<file path="src/rtl/load_store_ctrl.sv">
// load_store_ctrl
//   Sequences data-memory loads and stores (LB/LBU/LH/LHU/LW/SB/SH/SW) between
//   the MEM stage and a word-addressed, single-port, synchronous-read RAM that
//   has no byte enables. Sub-word stores are done as read-modify-write. Loads
//   pick the addressed lane and sign- or zero-extend it.
//
// Ports
//   i_clk, i_rst      clock; synchronous active-high reset
//   i_req             access request, only looked at in IDLE
//   i_we              1 = store, 0 = load
//   i_size            00 byte, 01 half, 10 word, 11 illegal
//   i_unsigned        zero-extend sub-word loads
//   i_addr            byte address
//   i_wdata           right-aligned store data
//   i_ram_rdata       RAM read data, valid one cycle after o_ram_addr
//   o_busy            high while an access is in flight
//   o_done            one-cycle completion pulse
//   o_rdata           registered, extended load result
//   o_misaligned      error pulse, coincident with o_done
//   o_ram_addr        latched word address
//   o_ram_we          RAM write strobe
//   o_ram_wdata       RAM write data (zero when not writing)
//
// State table
//   state    | meaning
//   ST_IDLE  | waiting for i_req; latches the request
//   ST_ISSUE | word address on RAM; SW writes here, others start a read
//   ST_READ  | RAM data valid: extend for loads, merge lane for SB/SH
//   ST_WRITE | write merged word back (SB/SH)
//   ST_ERR   | misaligned/illegal request reported, no RAM access
//   ST_DONE  | completion pulse

module load_store_ctrl #(
    parameter int RAM_AW = 8
) (
    input  logic              i_clk,
    input  logic              i_rst,
    input  logic              i_req,
    input  logic              i_we,
    input  logic [1:0]        i_size,
    input  logic              i_unsigned,
    input  logic [31:0]       i_addr,
    input  logic [31:0]       i_wdata,
    input  logic [31:0]       i_ram_rdata,
    output logic              o_busy,
    output logic              o_done,
    output logic [31:0]       o_rdata,
    output logic              o_misaligned,
    output logic [RAM_AW-1:0] o_ram_addr,
    output logic              o_ram_we,
    output logic [31:0]       o_ram_wdata
);

    localparam logic [1:0] SZ_BYTE = 2'b00;
    localparam logic [1:0] SZ_HALF = 2'b01;
    localparam logic [1:0] SZ_WORD = 2'b10;

    typedef enum logic [2:0] {
        ST_IDLE  = 3'd0,
        ST_ISSUE = 3'd1,
        ST_READ  = 3'd2,
        ST_WRITE = 3'd3,
        ST_ERR   = 3'd4,
        ST_DONE  = 3'd5
    } state_t;

    state_t state, state_nxt;

    logic [RAM_AW-1:0] addr_q;
    logic [1:0]        off_q;
    logic [1:0]        size_q;
    logic              unsigned_q;
    logic              we_q;
    logic [31:0]       wdata_q;
    logic [31:0]       merge_q;
    logic [31:0]       rdata_q;

    logic              misaligned_req;
    logic [31:0]       load_val;
    logic [31:0]       merge_val;
    logic [7:0]        byte_sel;
    logic [15:0]       half_sel;
    logic              ram_we_raw;

    // Upper address bits beyond the RAM are intentionally ignored.
    logic unused_addr_bits;
    assign unused_addr_bits = ^i_addr[31:RAM_AW+2];

    assign misaligned_req = (i_size == 2'b11)
                         || (i_size == SZ_HALF && i_addr[0])
                         || (i_size == SZ_WORD && i_addr[1:0] != 2'b00);

    always_ff @(posedge i_clk) begin
        if (i_rst) begin
            state <= ST_IDLE;
        end else begin
            state <= state_nxt;
        end
    end

    always_comb begin
        state_nxt = state;
        case (state)
            ST_IDLE: begin
                if (i_req) begin
                    state_nxt = misaligned_req ? ST_ERR : ST_ISSUE;
                end
            end
            ST_ISSUE: begin
                state_nxt = (we_q && size_q == SZ_WORD) ? ST_DONE : ST_READ;
            end
            ST_READ: begin
                state_nxt = we_q ? ST_WRITE : ST_DONE;
            end
            ST_WRITE: state_nxt = ST_DONE;
            ST_ERR:   state_nxt = ST_IDLE;
            ST_DONE:  state_nxt = ST_IDLE;
            default:  state_nxt = ST_IDLE;
        endcase
    end

    // Lane selection for loads.
    always_comb begin
        byte_sel = 8'h00;
        case (off_q)
            2'b00:   byte_sel = i_ram_rdata[7:0];
            2'b01:   byte_sel = i_ram_rdata[15:8];
            2'b10:   byte_sel = i_ram_rdata[23:16];
            default: byte_sel = i_ram_rdata[31:24];
        endcase
        half_sel = off_q[1] ? i_ram_rdata[31:16] : i_ram_rdata[15:0];

        load_val = i_ram_rdata;
        case (size_q)
            SZ_BYTE: load_val = unsigned_q ? {24'h000000, byte_sel}
                                           : {{24{byte_sel[7]}}, byte_sel};
            SZ_HALF: load_val = unsigned_q ? {16'h0000, half_sel}
                                           : {{16{half_sel[15]}}, half_sel};
            default: load_val = i_ram_rdata;
        endcase
    end

    // Lane replacement for sub-word stores.
    always_comb begin
        merge_val = i_ram_rdata;
        if (size_q == SZ_BYTE) begin
            case (off_q)
                2'b00:   merge_val[7:0]   = wdata_q[7:0];
                2'b01:   merge_val[15:8]  = wdata_q[7:0];
                2'b10:   merge_val[23:16] = wdata_q[7:0];
                default: merge_val[31:24] = wdata_q[7:0];
            endcase
        end else if (size_q == SZ_HALF) begin
            if (off_q[1]) begin
                merge_val[31:16] = wdata_q[15:0];
            end else begin
                merge_val[15:0] = wdata_q[15:0];
            end
        end
    end

    always_ff @(posedge i_clk) begin
        if (i_rst) begin
            addr_q     <= '0;
            off_q      <= 2'b00;
            size_q     <= 2'b00;
            unsigned_q <= 1'b0;
            we_q       <= 1'b0;
            wdata_q    <= 32'h0;
            merge_q    <= 32'h0;
            rdata_q    <= 32'h0;
        end else begin
            if (state == ST_IDLE && i_req) begin
                addr_q     <= i_addr[RAM_AW+1:2];
                off_q      <= i_addr[1:0];
                size_q     <= i_size;
                unsigned_q <= i_unsigned;
                we_q       <= i_we;
                wdata_q    <= i_wdata;
            end
            if (state == ST_READ) begin
                if (we_q) begin
                    merge_q <= merge_val;
                end else begin
                    rdata_q <= load_val;
                end
            end
        end
    end

    assign ram_we_raw = (state == ST_ISSUE && we_q && size_q == SZ_WORD)
                     || (state == ST_WRITE);

    // Reset blocks the strobe combinationally so a mid-sequence reset never
    // corrupts the RAM.
    assign o_ram_we     = ram_we_raw && !i_rst;
    assign o_ram_wdata  = !o_ram_we ? 32'h0
                        : (state == ST_WRITE) ? merge_q : wdata_q;
    assign o_ram_addr   = addr_q;
    assign o_busy       = (state != ST_IDLE);
    assign o_done       = (state == ST_DONE) || (state == ST_ERR);
    assign o_misaligned = (state == ST_ERR);
    assign o_rdata      = rdata_q;

endmodule

</file>
<file path="config.mk">
export PLATFORM = ihp-sg13g2
export DESIGN_NAME = load_store_ctrl
export DESIGN_NICKNAME = d
export VERILOG_FILES = /design/src/rtl/load_store_ctrl.sv
export SDC_FILE = /design/constraint.sdc
export NUM_CORES = 1
export LEC_CHECK = 0
export ABC_AREA = 1
export BUFFER_PORTS_ARGS = -buffer_cell sg13g2_buf_2
export CAP_MARGIN = 15
export CELL_PAD_IN_SITES_DETAIL_PLACEMENT = 1
export CELL_PAD_IN_SITES_GLOBAL_PLACEMENT = 1
export CORE_MARGIN = 35
export CORE_UTILIZATION = 45
export DETAILED_ROUTE_END_ITERATION = 16
export PLACE_DENSITY = 0.91
export SYNTH_ARGS = -nofsm -noshare
export SYNTH_HDL_FRONTEND = slang
export SYNTH_SLANG_ARGS = --single-unit
</file>
<file path="constraint.sdc">
create_clock -name i_clk -period 1.9 [get_ports i_clk]
set_input_delay 0.38 -clock i_clk [delete_from_list [all_inputs] [get_ports i_clk]]
set_output_delay 0.38 -clock i_clk [all_outputs]
set_load 0.01 [all_outputs]
</file>
==> impl_results.html, run 1 <==
<table>
<tr><th>Metric</th><th>Value</th></tr>
<tr><th colspan="2">Critical path</th></tr>
<tr><td>Crit-path max FO</td><td>8</td></tr>
<tr><td>Dominant cell type by count on the critical path</td><td>sg13g2_buf_1</td></tr>
<tr><td>Max stage delay cell, worst path</td><td>sg13g2_dfrbpq_1</td></tr>
<tr><td>Element type at the critical path start</td><td>flop</td></tr>
<tr><td>Critical Setup Path Class</td><td>reg -&gt; out</td></tr>
<tr><td>Reg-to-reg slack, setup</td><td>0.28 ns</td></tr>
<tr><td>Cell-by-cell trace of the critical path</td><td>nor2b_2 -&gt; nand2_2 -&gt; buf_4 -&gt; buf_1 -&gt; buf_1 -&gt; a21oi_1 -&gt; nor2_1 -&gt; buf_2</td></tr>
<tr><td>CP Buf/Inv Count</td><td>4</td></tr>
<tr><td>Endpoint class of the critical path</td><td>output pin</td></tr>
<tr><td>FF-to-FF path depth</td><td>8</td></tr>
<tr><td>Crit path largest cell delay</td><td>0.20 ns</td></tr>
<tr><td>Top delay family on crit path</td><td>buffers and inverters</td></tr>
<tr><td>WP data required</td><td>1.52 ns</td></tr>
<tr><td>Cell count along the critical path</td><td>8</td></tr>
<tr><td>Data arrival time at the worst-slack endpoint</td><td>1.42 ns</td></tr>
<tr><th colspan="2">Route</th></tr>
<tr><td>Average wire per cell in the routed design</td><td>32.7 um</td></tr>
<tr><td>Via count</td><td>7026</td></tr>
<tr><td>Via density</td><td>6.02</td></tr>
<tr><td>Wirelength, routed</td><td>38100 um</td></tr>
<tr><td>Number of iterations in the first detailed-routing pass</td><td>4</td></tr>
<tr><td>Wire length on Metal2</td><td>20600 um</td></tr>
<tr><td>DRC violation count after routing</td><td>0</td></tr>
<tr><td>Post-route antenna net violation count</td><td>0</td></tr>
<tr><td>Initial DRC Count</td><td>456</td></tr>
<tr><td>Metal3 routed WL</td><td>15200 um</td></tr>
<tr><td>Metal4 layer wire length in the routed design</td><td>2270 um</td></tr>
<tr><th colspan="2">Layout</th></tr>
<tr><td>Layout net count</td><td>1257</td></tr>
<tr><td>Diode insertion count for antenna repair</td><td>0</td></tr>
<tr><td>Count of filler cells inserted in the layout</td><td>1777</td></tr>
<tr><td>Area grow syn2layout</td><td>33.4%</td></tr>
<tr><td>Non-filler instance count after layout</td><td>1167</td></tr>
<tr><td>Commonest non-fill, non-tap cells in the layout</td><td>168 x sg13g2_buf_2, 150 x sg13g2_a21oi_1, 137 x sg13g2_o21ai_1</td></tr>
<tr><td>Post-route core utilization</td><td>62.4%</td></tr>
<tr><td>Leading cell type in the layout, fill and taps excluded</td><td>sg13g2_buf_2</td></tr>
<tr><td>Ratio of cells with drive above 1 in the final layout</td><td>22.8%</td></tr>
<tr><th colspan="2">Timing</th></tr>
<tr><td>Clock skew</td><td>0.0104 ns</td></tr>
<tr><td>Max-fanout violation count</td><td>1</td></tr>
<tr><td>Number of failing hold endpoints at the final stage</td><td>0</td></tr>
<tr><td>Fmax</td><td>556 MHz</td></tr>
<tr><td>Slew Limit Fails</td><td>0</td></tr>
<tr><td>Actual slew at the worst max-slew pin</td><td>0.445 ns</td></tr>
<tr><td>Setup_tns</td><td>0 ns</td></tr>
<tr><td>Fraction of the cycle the final worst path needs</td><td>94.7%</td></tr>
<tr><td>Worst slew margin relative to its limit</td><td>82.2%</td></tr>
<tr><td>Final setup fails</td><td>0</td></tr>
<tr><td>Minimum clock period after layout</td><td>1.80 ns</td></tr>
<tr><th colspan="2">Pwr</th></tr>
<tr><td>VDD IR max</td><td>7.13 mV</td></tr>
<tr><td>Power density cells</td><td>502 nW/um^2</td></tr>
<tr><td>Static leakage power</td><td>0.542 uW</td></tr>
<tr><th colspan="2">Synthesis</th></tr>
<tr><td>Number of warnings printed during yosys synthesis</td><td>1</td></tr>
<tr><td>Avg Synthesized Cell Area</td><td>14.4 sq um</td></tr>
<tr><td>Flip-flop and latch count after synthesis</td><td>113</td></tr>
<tr><td>Cell area after synthesis</td><td>11600 sq um</td></tr>
<tr><td>Portion of the post-synthesis area used by sequential elements</td><td>47.7%</td></tr>
<tr><td>Library cells used by synthesis</td><td>25</td></tr>
<tr><td>Gate count after technology mapping</td><td>806</td></tr>
<tr><th colspan="2">Clocking</th></tr>
<tr><td>Clock Latency Late Sink</td><td>0.37 ns</td></tr>
<tr><td>Clock buffer count from CTS</td><td>49</td></tr>
<tr><td>Clock transition at path regs</td><td>0.03 ns</td></tr>
<tr><td>Library cell used as clock root buffer</td><td>sg13g2_buf_8</td></tr>
<tr><td>CTS tree</td><td>built</td></tr>
<tr><td># hold bufs at CTS</td><td>0</td></tr>
<tr><td>Clock sink count</td><td>113</td></tr>
<tr><td>H-tree depth</td><td>5</td></tr>
<tr><td>Max clock buf depth</td><td>3</td></tr>
<tr><th colspan="2">Floorplanning</th></tr>
<tr><td>Core box area</td><td>24800 sq um</td></tr>
<tr><td>Row count</td><td>41</td></tr>
<tr><td>Die Y</td><td>231 um</td></tr>
<tr><td>Full die area</td><td>53200 sq um</td></tr>
<tr><td>Count of boundary I/O pins</td><td>179</td></tr>
<tr><td>Starting density of the core</td><td>46.7%</td></tr>
<tr><td>Number of tapcells</td><td>0</td></tr>
<tr><td>Chip width</td><td>231 um</td></tr>
<tr><th colspan="2">Outcome</th></tr>
<tr><td>Violated checks</td><td>fanout limit</td></tr>
<tr><td>Outcome</td><td>finished with violations</td></tr>
<tr><th colspan="2">Global routing</th></tr>
<tr><td>First-pass GRT wire length</td><td>55000 um</td></tr>
<tr><td>Overflow after GRT</td><td>0</td></tr>
<tr><td>Largest net degree at the start of global routing</td><td>17</td></tr>
<tr><td>Initial antenna violation count</td><td>0</td></tr>
<tr><td>Via count of the first global-routing pass</td><td>7052</td></tr>
<tr><td>Overall global routing resource usage</td><td>9.16%</td></tr>
<tr><th colspan="2">Place</th></tr>
<tr><td>Number of cells after detailed placement</td><td>1101</td></tr>
<tr><td>Port Buf Inserts</td><td>156</td></tr>
<tr><td>Placed wire-length estimate after detailed placement</td><td>28300 um</td></tr>
<tr><td>Routability congestion estimate</td><td>0.541</td></tr>
<tr><th colspan="2">Run</th></tr>
<tr><td>Max capacitance violation total</td><td>0</td></tr>
<tr><th colspan="2">Min path</th></tr>
<tr><td>Worst hold path stage count</td><td>3</td></tr>
<tr><td>Hold Path Class</td><td>in -&gt; reg</td></tr>
</table>
[flip-flops by register name (all words and copies together), names as in the netlist]
name	cells
o_ram_addr	8
wdata_q	32
merge_q	32
unsigned_q	1
we_q	1
state	3
size_q	2
off_q	2
o_rdata	32
[worst reg2reg max path, delay by kind of cell (launching register included)]
kind,cells,stage delay [ns]
DFF,1,0.28
buffers and inverters,4,0.59
AOI/OAI and AO/OA,2,0.19
and+or+nand+nor,2,0.43
[where the power goes]
group	total, uW	switching [uW]	internal, uW
Clock	3580	1070	2520
Combinational	744	513	231
Sequential	3460	56.7	3400
[cells by family (layout without fill, tap and decap cells)]
| family | after synthesis | count (layout) | synth area share (%) |
|---|---|---|---|
| AOI/OAI and AO/OA | 321 | 321 | 25.8 |
| buffers and inverters | 156 | 405 | 10.5 |
| DFF | 113 | 113 | 47.7 |
| other | 1 | 113 | 0.0625 |
| and+or+nand+nor | 215 | 215 | 16.0 |
[per-stage QoR]
stage / setup slack, ns / cell area (sq um) / total power (uW) / hold slack, ns
global route: -0.00936 / 15500 / 8010 / 0.180
global placement: 0.302 / 13800 / 4140 / 0.275
finish: 0.100 / 15500 / 7790 / 0.216
detailed placement: 0.288 / 13800 / 4170 / 0.281
CTS: 0.00808 / 15500 / 7750 / 0.194
floorplan: 0.633 / 12400 / 3910 / 0.267
[cells in the mapped netlist, drive strengths merged]
library cell / instances / share of area (%)
a22oi: 24 / 2.2
nor2b: 51 / 4.3
nor3: 22 / 2.4
nand2b: 1 / 0.078
buf: 65 / 6.0
dfrbpq: 113 / 48
a21oi: 152 / 12
nand2: 48 / 3.2
tiehi: 1 / 0.062
o21ai: 137 / 11
nand3: 12 / 0.94
inv: 91 / 4.4
nor2: 80 / 5.1
a21o: 8 / 0.87
and2: 1 / 0.078
[final cells by class]
| type | instances | area [sq um] | share of cell area [%] |
|---|---|---|---|
| clock buffers | 49 | 1500 | 9.71 |
| clock inverters | 15 | 81.6 | 0.527 |
| inverters | 91 | 519 | 3.35 |
| multi-input cells | 536 | 4880 | 31.5 |
| flip-flops and latches | 113 | 5540 | 35.7 |
| tie cells | 113 | 820 | 5.29 |
| repair buffers | 250 | 2160 | 13.9 |
[timing repair]
item,4_1_cts,5_1_grt
gates resized for setup,3,11
endpoints found under the setup margin,32,33
pin swaps,0,0
setup buffers,2,1
[routing by layer]
| metal | up-vias | global-route usage [%] | part of all wire (%) |
|---|---|---|---|
| Metal1 | 3380 | - | - |
| Metal2 | 3347 | 24.3 | 54 |
| Metal3 | 292 | 13.1 | 40 |
| Metal4 | 7 | 0.396 | 5.9 |
| Metal5 | - | 0 | 0.071 |
[path summary, 6_finish.rpt]
| check | from | to |
|---|---|---|
| min reg2reg | wdata_q[18] | wdata_q[18] |
| max | state[0] | o_ram_wdata[3] |
| max reg2reg | state[1] | o_rdata[4] |
| min | i_wdata[19] | wdata_q[19] |
Power figures use the tool's default switching activity.
==> run 2, diff against run 1 <==
==> constraint.sdc (replaced) <==
create_clock -name i_clk -period 2.1 [get_ports i_clk]
set_input_delay 0.42 -clock i_clk [delete_from_list [all_inputs] [get_ports i_clk]]
set_output_delay 0.42 -clock i_clk [all_outputs]
set_load 0.01 [all_outputs]
==> run 2 against run 1 <==
The run still ends with fanout limit unresolved. Worst hold slack better by 0.040 ns. Combinational power is 13% lower. Sequential share of layout area is 0.22 points higher. Count of clock-buffer cells in the layout stayed put. Sequential cell count stayed put. Wire length is 5.4% lower. Sequential power is 9.8% lower. Cell area is 0.63% lower. Utilization is 0.39 points lower. Critical path depth stayed put. Critical path type unchanged. Largest power group unchanged. Highest routed layer unchanged.
==> impl_results.html, run 2 (synthesis gave the netlist of run 1 again) <==
<table>
<tr><th>Metric</th><th>Value</th></tr>
<tr><th colspan="2">Layout</th></tr>
<tr><td>Commonest non-fill, non-tap cells in the layout</td><td>158 x sg13g2_buf_2, 150 x sg13g2_a21oi_1, 137 x sg13g2_o21ai_1</td></tr>
<tr><td>Leading cell type in the layout, fill and taps excluded</td><td>sg13g2_buf_2</td></tr>
<tr><td>Area grow syn2layout</td><td>32.6%</td></tr>
<tr><td>Layout net count</td><td>1250</td></tr>
<tr><td>Final non-filler cell area</td><td>15400 sq um</td></tr>
<tr><td>Ratio of cells with drive above 1 in the final layout</td><td>21.6%</td></tr>
<tr><td>Diode insertion count for antenna repair</td><td>0</td></tr>
<tr><td>Count of filler cells inserted in the layout</td><td>1762</td></tr>
<tr><th colspan="2">Route</th></tr>
<tr><td>Via count</td><td>6614</td></tr>
<tr><td>Initial DRC Count</td><td>466</td></tr>
<tr><td>Number of iterations in the first detailed-routing pass</td><td>4</td></tr>
<tr><td>DRC violation count after routing</td><td>0</td></tr>
<tr><td>Average wire per cell in the routed design</td><td>31.1 um</td></tr>
<tr><td>Post-route antenna net violation count</td><td>0</td></tr>
<tr><td>Wirelength, routed</td><td>36100 um</td></tr>
<tr><td>Via density</td><td>5.70</td></tr>
<tr><th colspan="2">Critical path</th></tr>
<tr><td>Crit path largest cell delay</td><td>0.20 ns</td></tr>
<tr><td>Data arrival time at the worst-slack endpoint</td><td>1.53 ns</td></tr>
<tr><td>Crit path launch</td><td>state[0]</td></tr>
<tr><td>Cell-by-cell trace of the critical path</td><td>nor2b_2 -&gt; nand2_2 -&gt; buf_4 -&gt; buf_1 -&gt; buf_1 -&gt; a21oi_1 -&gt; nor2_1 -&gt; buf_2</td></tr>
<tr><td>Dominant cell type by count on the critical path</td><td>sg13g2_buf_1</td></tr>
<tr><td>Start of the worst register-to-register path</td><td>state[1]</td></tr>
<tr><td>Element type at the critical path start</td><td>flop</td></tr>
<tr><td>WP data required</td><td>1.68 ns</td></tr>
<tr><td>Worst r2r dst</td><td>o_rdata[16]</td></tr>
<tr><td>FF-to-FF path depth</td><td>8</td></tr>
<tr><td>Max stage delay cell, worst path</td><td>sg13g2_dfrbpq_1</td></tr>
<tr><td>Critical Setup Path Class</td><td>reg -&gt; out</td></tr>
<tr><td>Crit-path max FO</td><td>8</td></tr>
<tr><td>Endpoint class of the critical path</td><td>output pin</td></tr>
<tr><td>Reg-to-reg slack, setup</td><td>0.46 ns</td></tr>
<tr><th colspan="2">Pwr</th></tr>
<tr><td>Static leakage power</td><td>0.554 uW</td></tr>
<tr><td>Clk pwr share</td><td>45.8%</td></tr>
<tr><td>Share of total power in combinational logic</td><td>9.3%</td></tr>
<tr><td>Internal power consumption</td><td>5550 uW</td></tr>
<tr><td>Proportion of power drawn by flip-flops and latches</td><td>44.9%</td></tr>
<tr><td>Proportion of total power due to net switching</td><td>20.1%</td></tr>
<tr><td>Power density cells</td><td>452 nW/um^2</td></tr>
<tr><td>Switching Power</td><td>1400 uW</td></tr>
<tr><td>VDD IR max</td><td>10.1 mV</td></tr>
<tr><th colspan="2">Clocking</th></tr>
<tr><td>Clock transition at path regs</td><td>0.02 ns</td></tr>
<tr><td>Clock sink count</td><td>113</td></tr>
<tr><td>H-tree depth</td><td>5</td></tr>
<tr><td># hold bufs at CTS</td><td>0</td></tr>
<tr><td>Max clock buf depth</td><td>3</td></tr>
<tr><td>Library cell used as clock root buffer</td><td>sg13g2_buf_8</td></tr>
<tr><td>Clock buffer count from CTS</td><td>49</td></tr>
<tr><td>CTS tree</td><td>built</td></tr>
<tr><td>Clock Latency Late Sink</td><td>0.37 ns</td></tr>
<tr><th colspan="2">Min path</th></tr>
<tr><td>Launch instance of the worst min-delay path</td><td>i_ram_rdata[6]</td></tr>
<tr><td>Worst min-delay path endpoint</td><td>merge_q[6]</td></tr>
<tr><td>Hold Path Class</td><td>in -&gt; reg</td></tr>
<tr><td>Worst hold path stage count</td><td>3</td></tr>
<tr><th colspan="2">Place</th></tr>
<tr><td>Area after DPL</td><td>13800 sq um</td></tr>
<tr><td>Routability congestion estimate</td><td>0.541</td></tr>
<tr><td>Placed wire-length estimate after detailed placement</td><td>28100 um</td></tr>
<tr><td>Port Buf Inserts</td><td>156</td></tr>
<tr><th colspan="2">Timing</th></tr>
<tr><td>Fmax</td><td>513 MHz</td></tr>
<tr><td>Actual slew at the worst max-slew pin</td><td>0.450 ns</td></tr>
<tr><td>Minimum clock period after layout</td><td>1.95 ns</td></tr>
<tr><td>Setup_tns</td><td>0 ns</td></tr>
<tr><td>Number of failing hold endpoints at the final stage</td><td>0</td></tr>
<tr><td>Unrepaired setup endpoints after global routing</td><td>false</td></tr>
<tr><td>Worst slew margin relative to its limit</td><td>82.0%</td></tr>
<tr><td>Max-fanout violation count</td><td>1</td></tr>
<tr><td>Final setup fails</td><td>0</td></tr>
<tr><td>Slew Limit Fails</td><td>0</td></tr>
<tr><td>Fraction of the cycle the final worst path needs</td><td>92.8%</td></tr>
<tr><td>Clock skew</td><td>0.00835 ns</td></tr>
<tr><th colspan="2">Floorplanning</th></tr>
<tr><td>Number of tapcells</td><td>0</td></tr>
<tr><td>Full die area</td><td>53200 sq um</td></tr>
<tr><td>Core box area</td><td>24800 sq um</td></tr>
<tr><td>Die Y</td><td>231 um</td></tr>
<tr><td>Count of boundary I/O pins</td><td>179</td></tr>
<tr><td>Chip width</td><td>231 um</td></tr>
<tr><td>Starting density of the core</td><td>46.7%</td></tr>
<tr><td>Row count</td><td>41</td></tr>
<tr><th colspan="2">Global routing</th></tr>
<tr><td>Largest net degree at the start of global routing</td><td>17</td></tr>
<tr><td>Initial antenna violation count</td><td>0</td></tr>
<tr><td>First-pass GRT wire length</td><td>53200 um</td></tr>
<tr><td>Via count of the first global-routing pass</td><td>6810</td></tr>
<tr><td>Overflow after GRT</td><td>0</td></tr>
<tr><td>Overall global routing resource usage</td><td>8.80%</td></tr>
<tr><th colspan="2">Outcome</th></tr>
<tr><td>Outcome</td><td>finished with violations</td></tr>
<tr><td>Violated checks</td><td>fanout limit</td></tr>
<tr><th colspan="2">Run</th></tr>
<tr><td>Max capacitance violation total</td><td>0</td></tr>
</table>
## run 2: per-stage QoR
step	power (uW)	worst slack, ns	util, %	hold slack [ns]	cells
global route	7170	0.0151	62.0	0.223	1160
floorplan	3540	0.778	-	0.267	918
global placement	3740	0.462	55.4	0.275	1095
finish	6950	0.152	62.0	0.256	1160
CTS	6950	0.00779	61.8	0.231	1159
detailed placement	3760	0.397	55.4	0.281	1095
## run 2: area by class of cell
cell class,instances,area [sq um],share of cell area [%]
clock buffers,49,1500,9.77
clock inverters,15,81.6,0.530
inverters,91,517,3.36
multi-input cells,536,4870,31.6
flip-flops and latches,113,5540,35.9
tie cells,113,820,5.33
repair buffers,243,2070,13.5
## run 2: routing by layer
| layer | wire (um) | track usage, % |
|---|---|---|
| Metal2 | 20200 | 23.2 |
| Metal3 | 14700 | 12.9 |
| Metal4 | 1170 | 0.103 |
| Metal5 | 44 | 0 |
## run 2: worst max-delay path: cells and delay by family (launching register included)
| family | cells | cell delay (ns) |
|---|---|---|
| flip-flops | 1 | 0.20 |
| AND/OR/NAND/NOR | 3 | 0.33 |
| AO/OA/AOI/OAI | 1 | 0.14 |
| buffers and inverters | 4 | 0.48 |
## run 2: timing repair
item,4_1_cts,5_1_grt
setup buffers,0,1
hold endpoints to repair,0,0
resized for setup,0,4
setup endpoints to repair,0,32
## run 2: worst max-delay path by stage
stage,slack (ns),endpoint,cells after the start
5_1_grt,0.02,o_ram_wdata[12],8
4_1_cts,0.008,o_ram_wdata[5],8
3_5_place_dp,0.40,wdata_q[6],8
3_3_place_gp,0.46,wdata_q[10],8
2_1_floorplan,0.78,o_ram_wdata[10],5
6_report,0.15,o_ram_wdata[12],8
## run 2: power by group through the flow
| stage | combinational, uW | clock, uW | sequential (uW) |
|---|---|---|---|
| global placement | 599 | 0 | 3140 |
| finish | 645 | 3180 | 3120 |
| CTS | 632 | 3200 | 3120 |
| detailed placement | 618 | 0 | 3140 |
| floorplan | 404 | 0 | 3140 |
| global route | 717 | 3320 | 3130 |
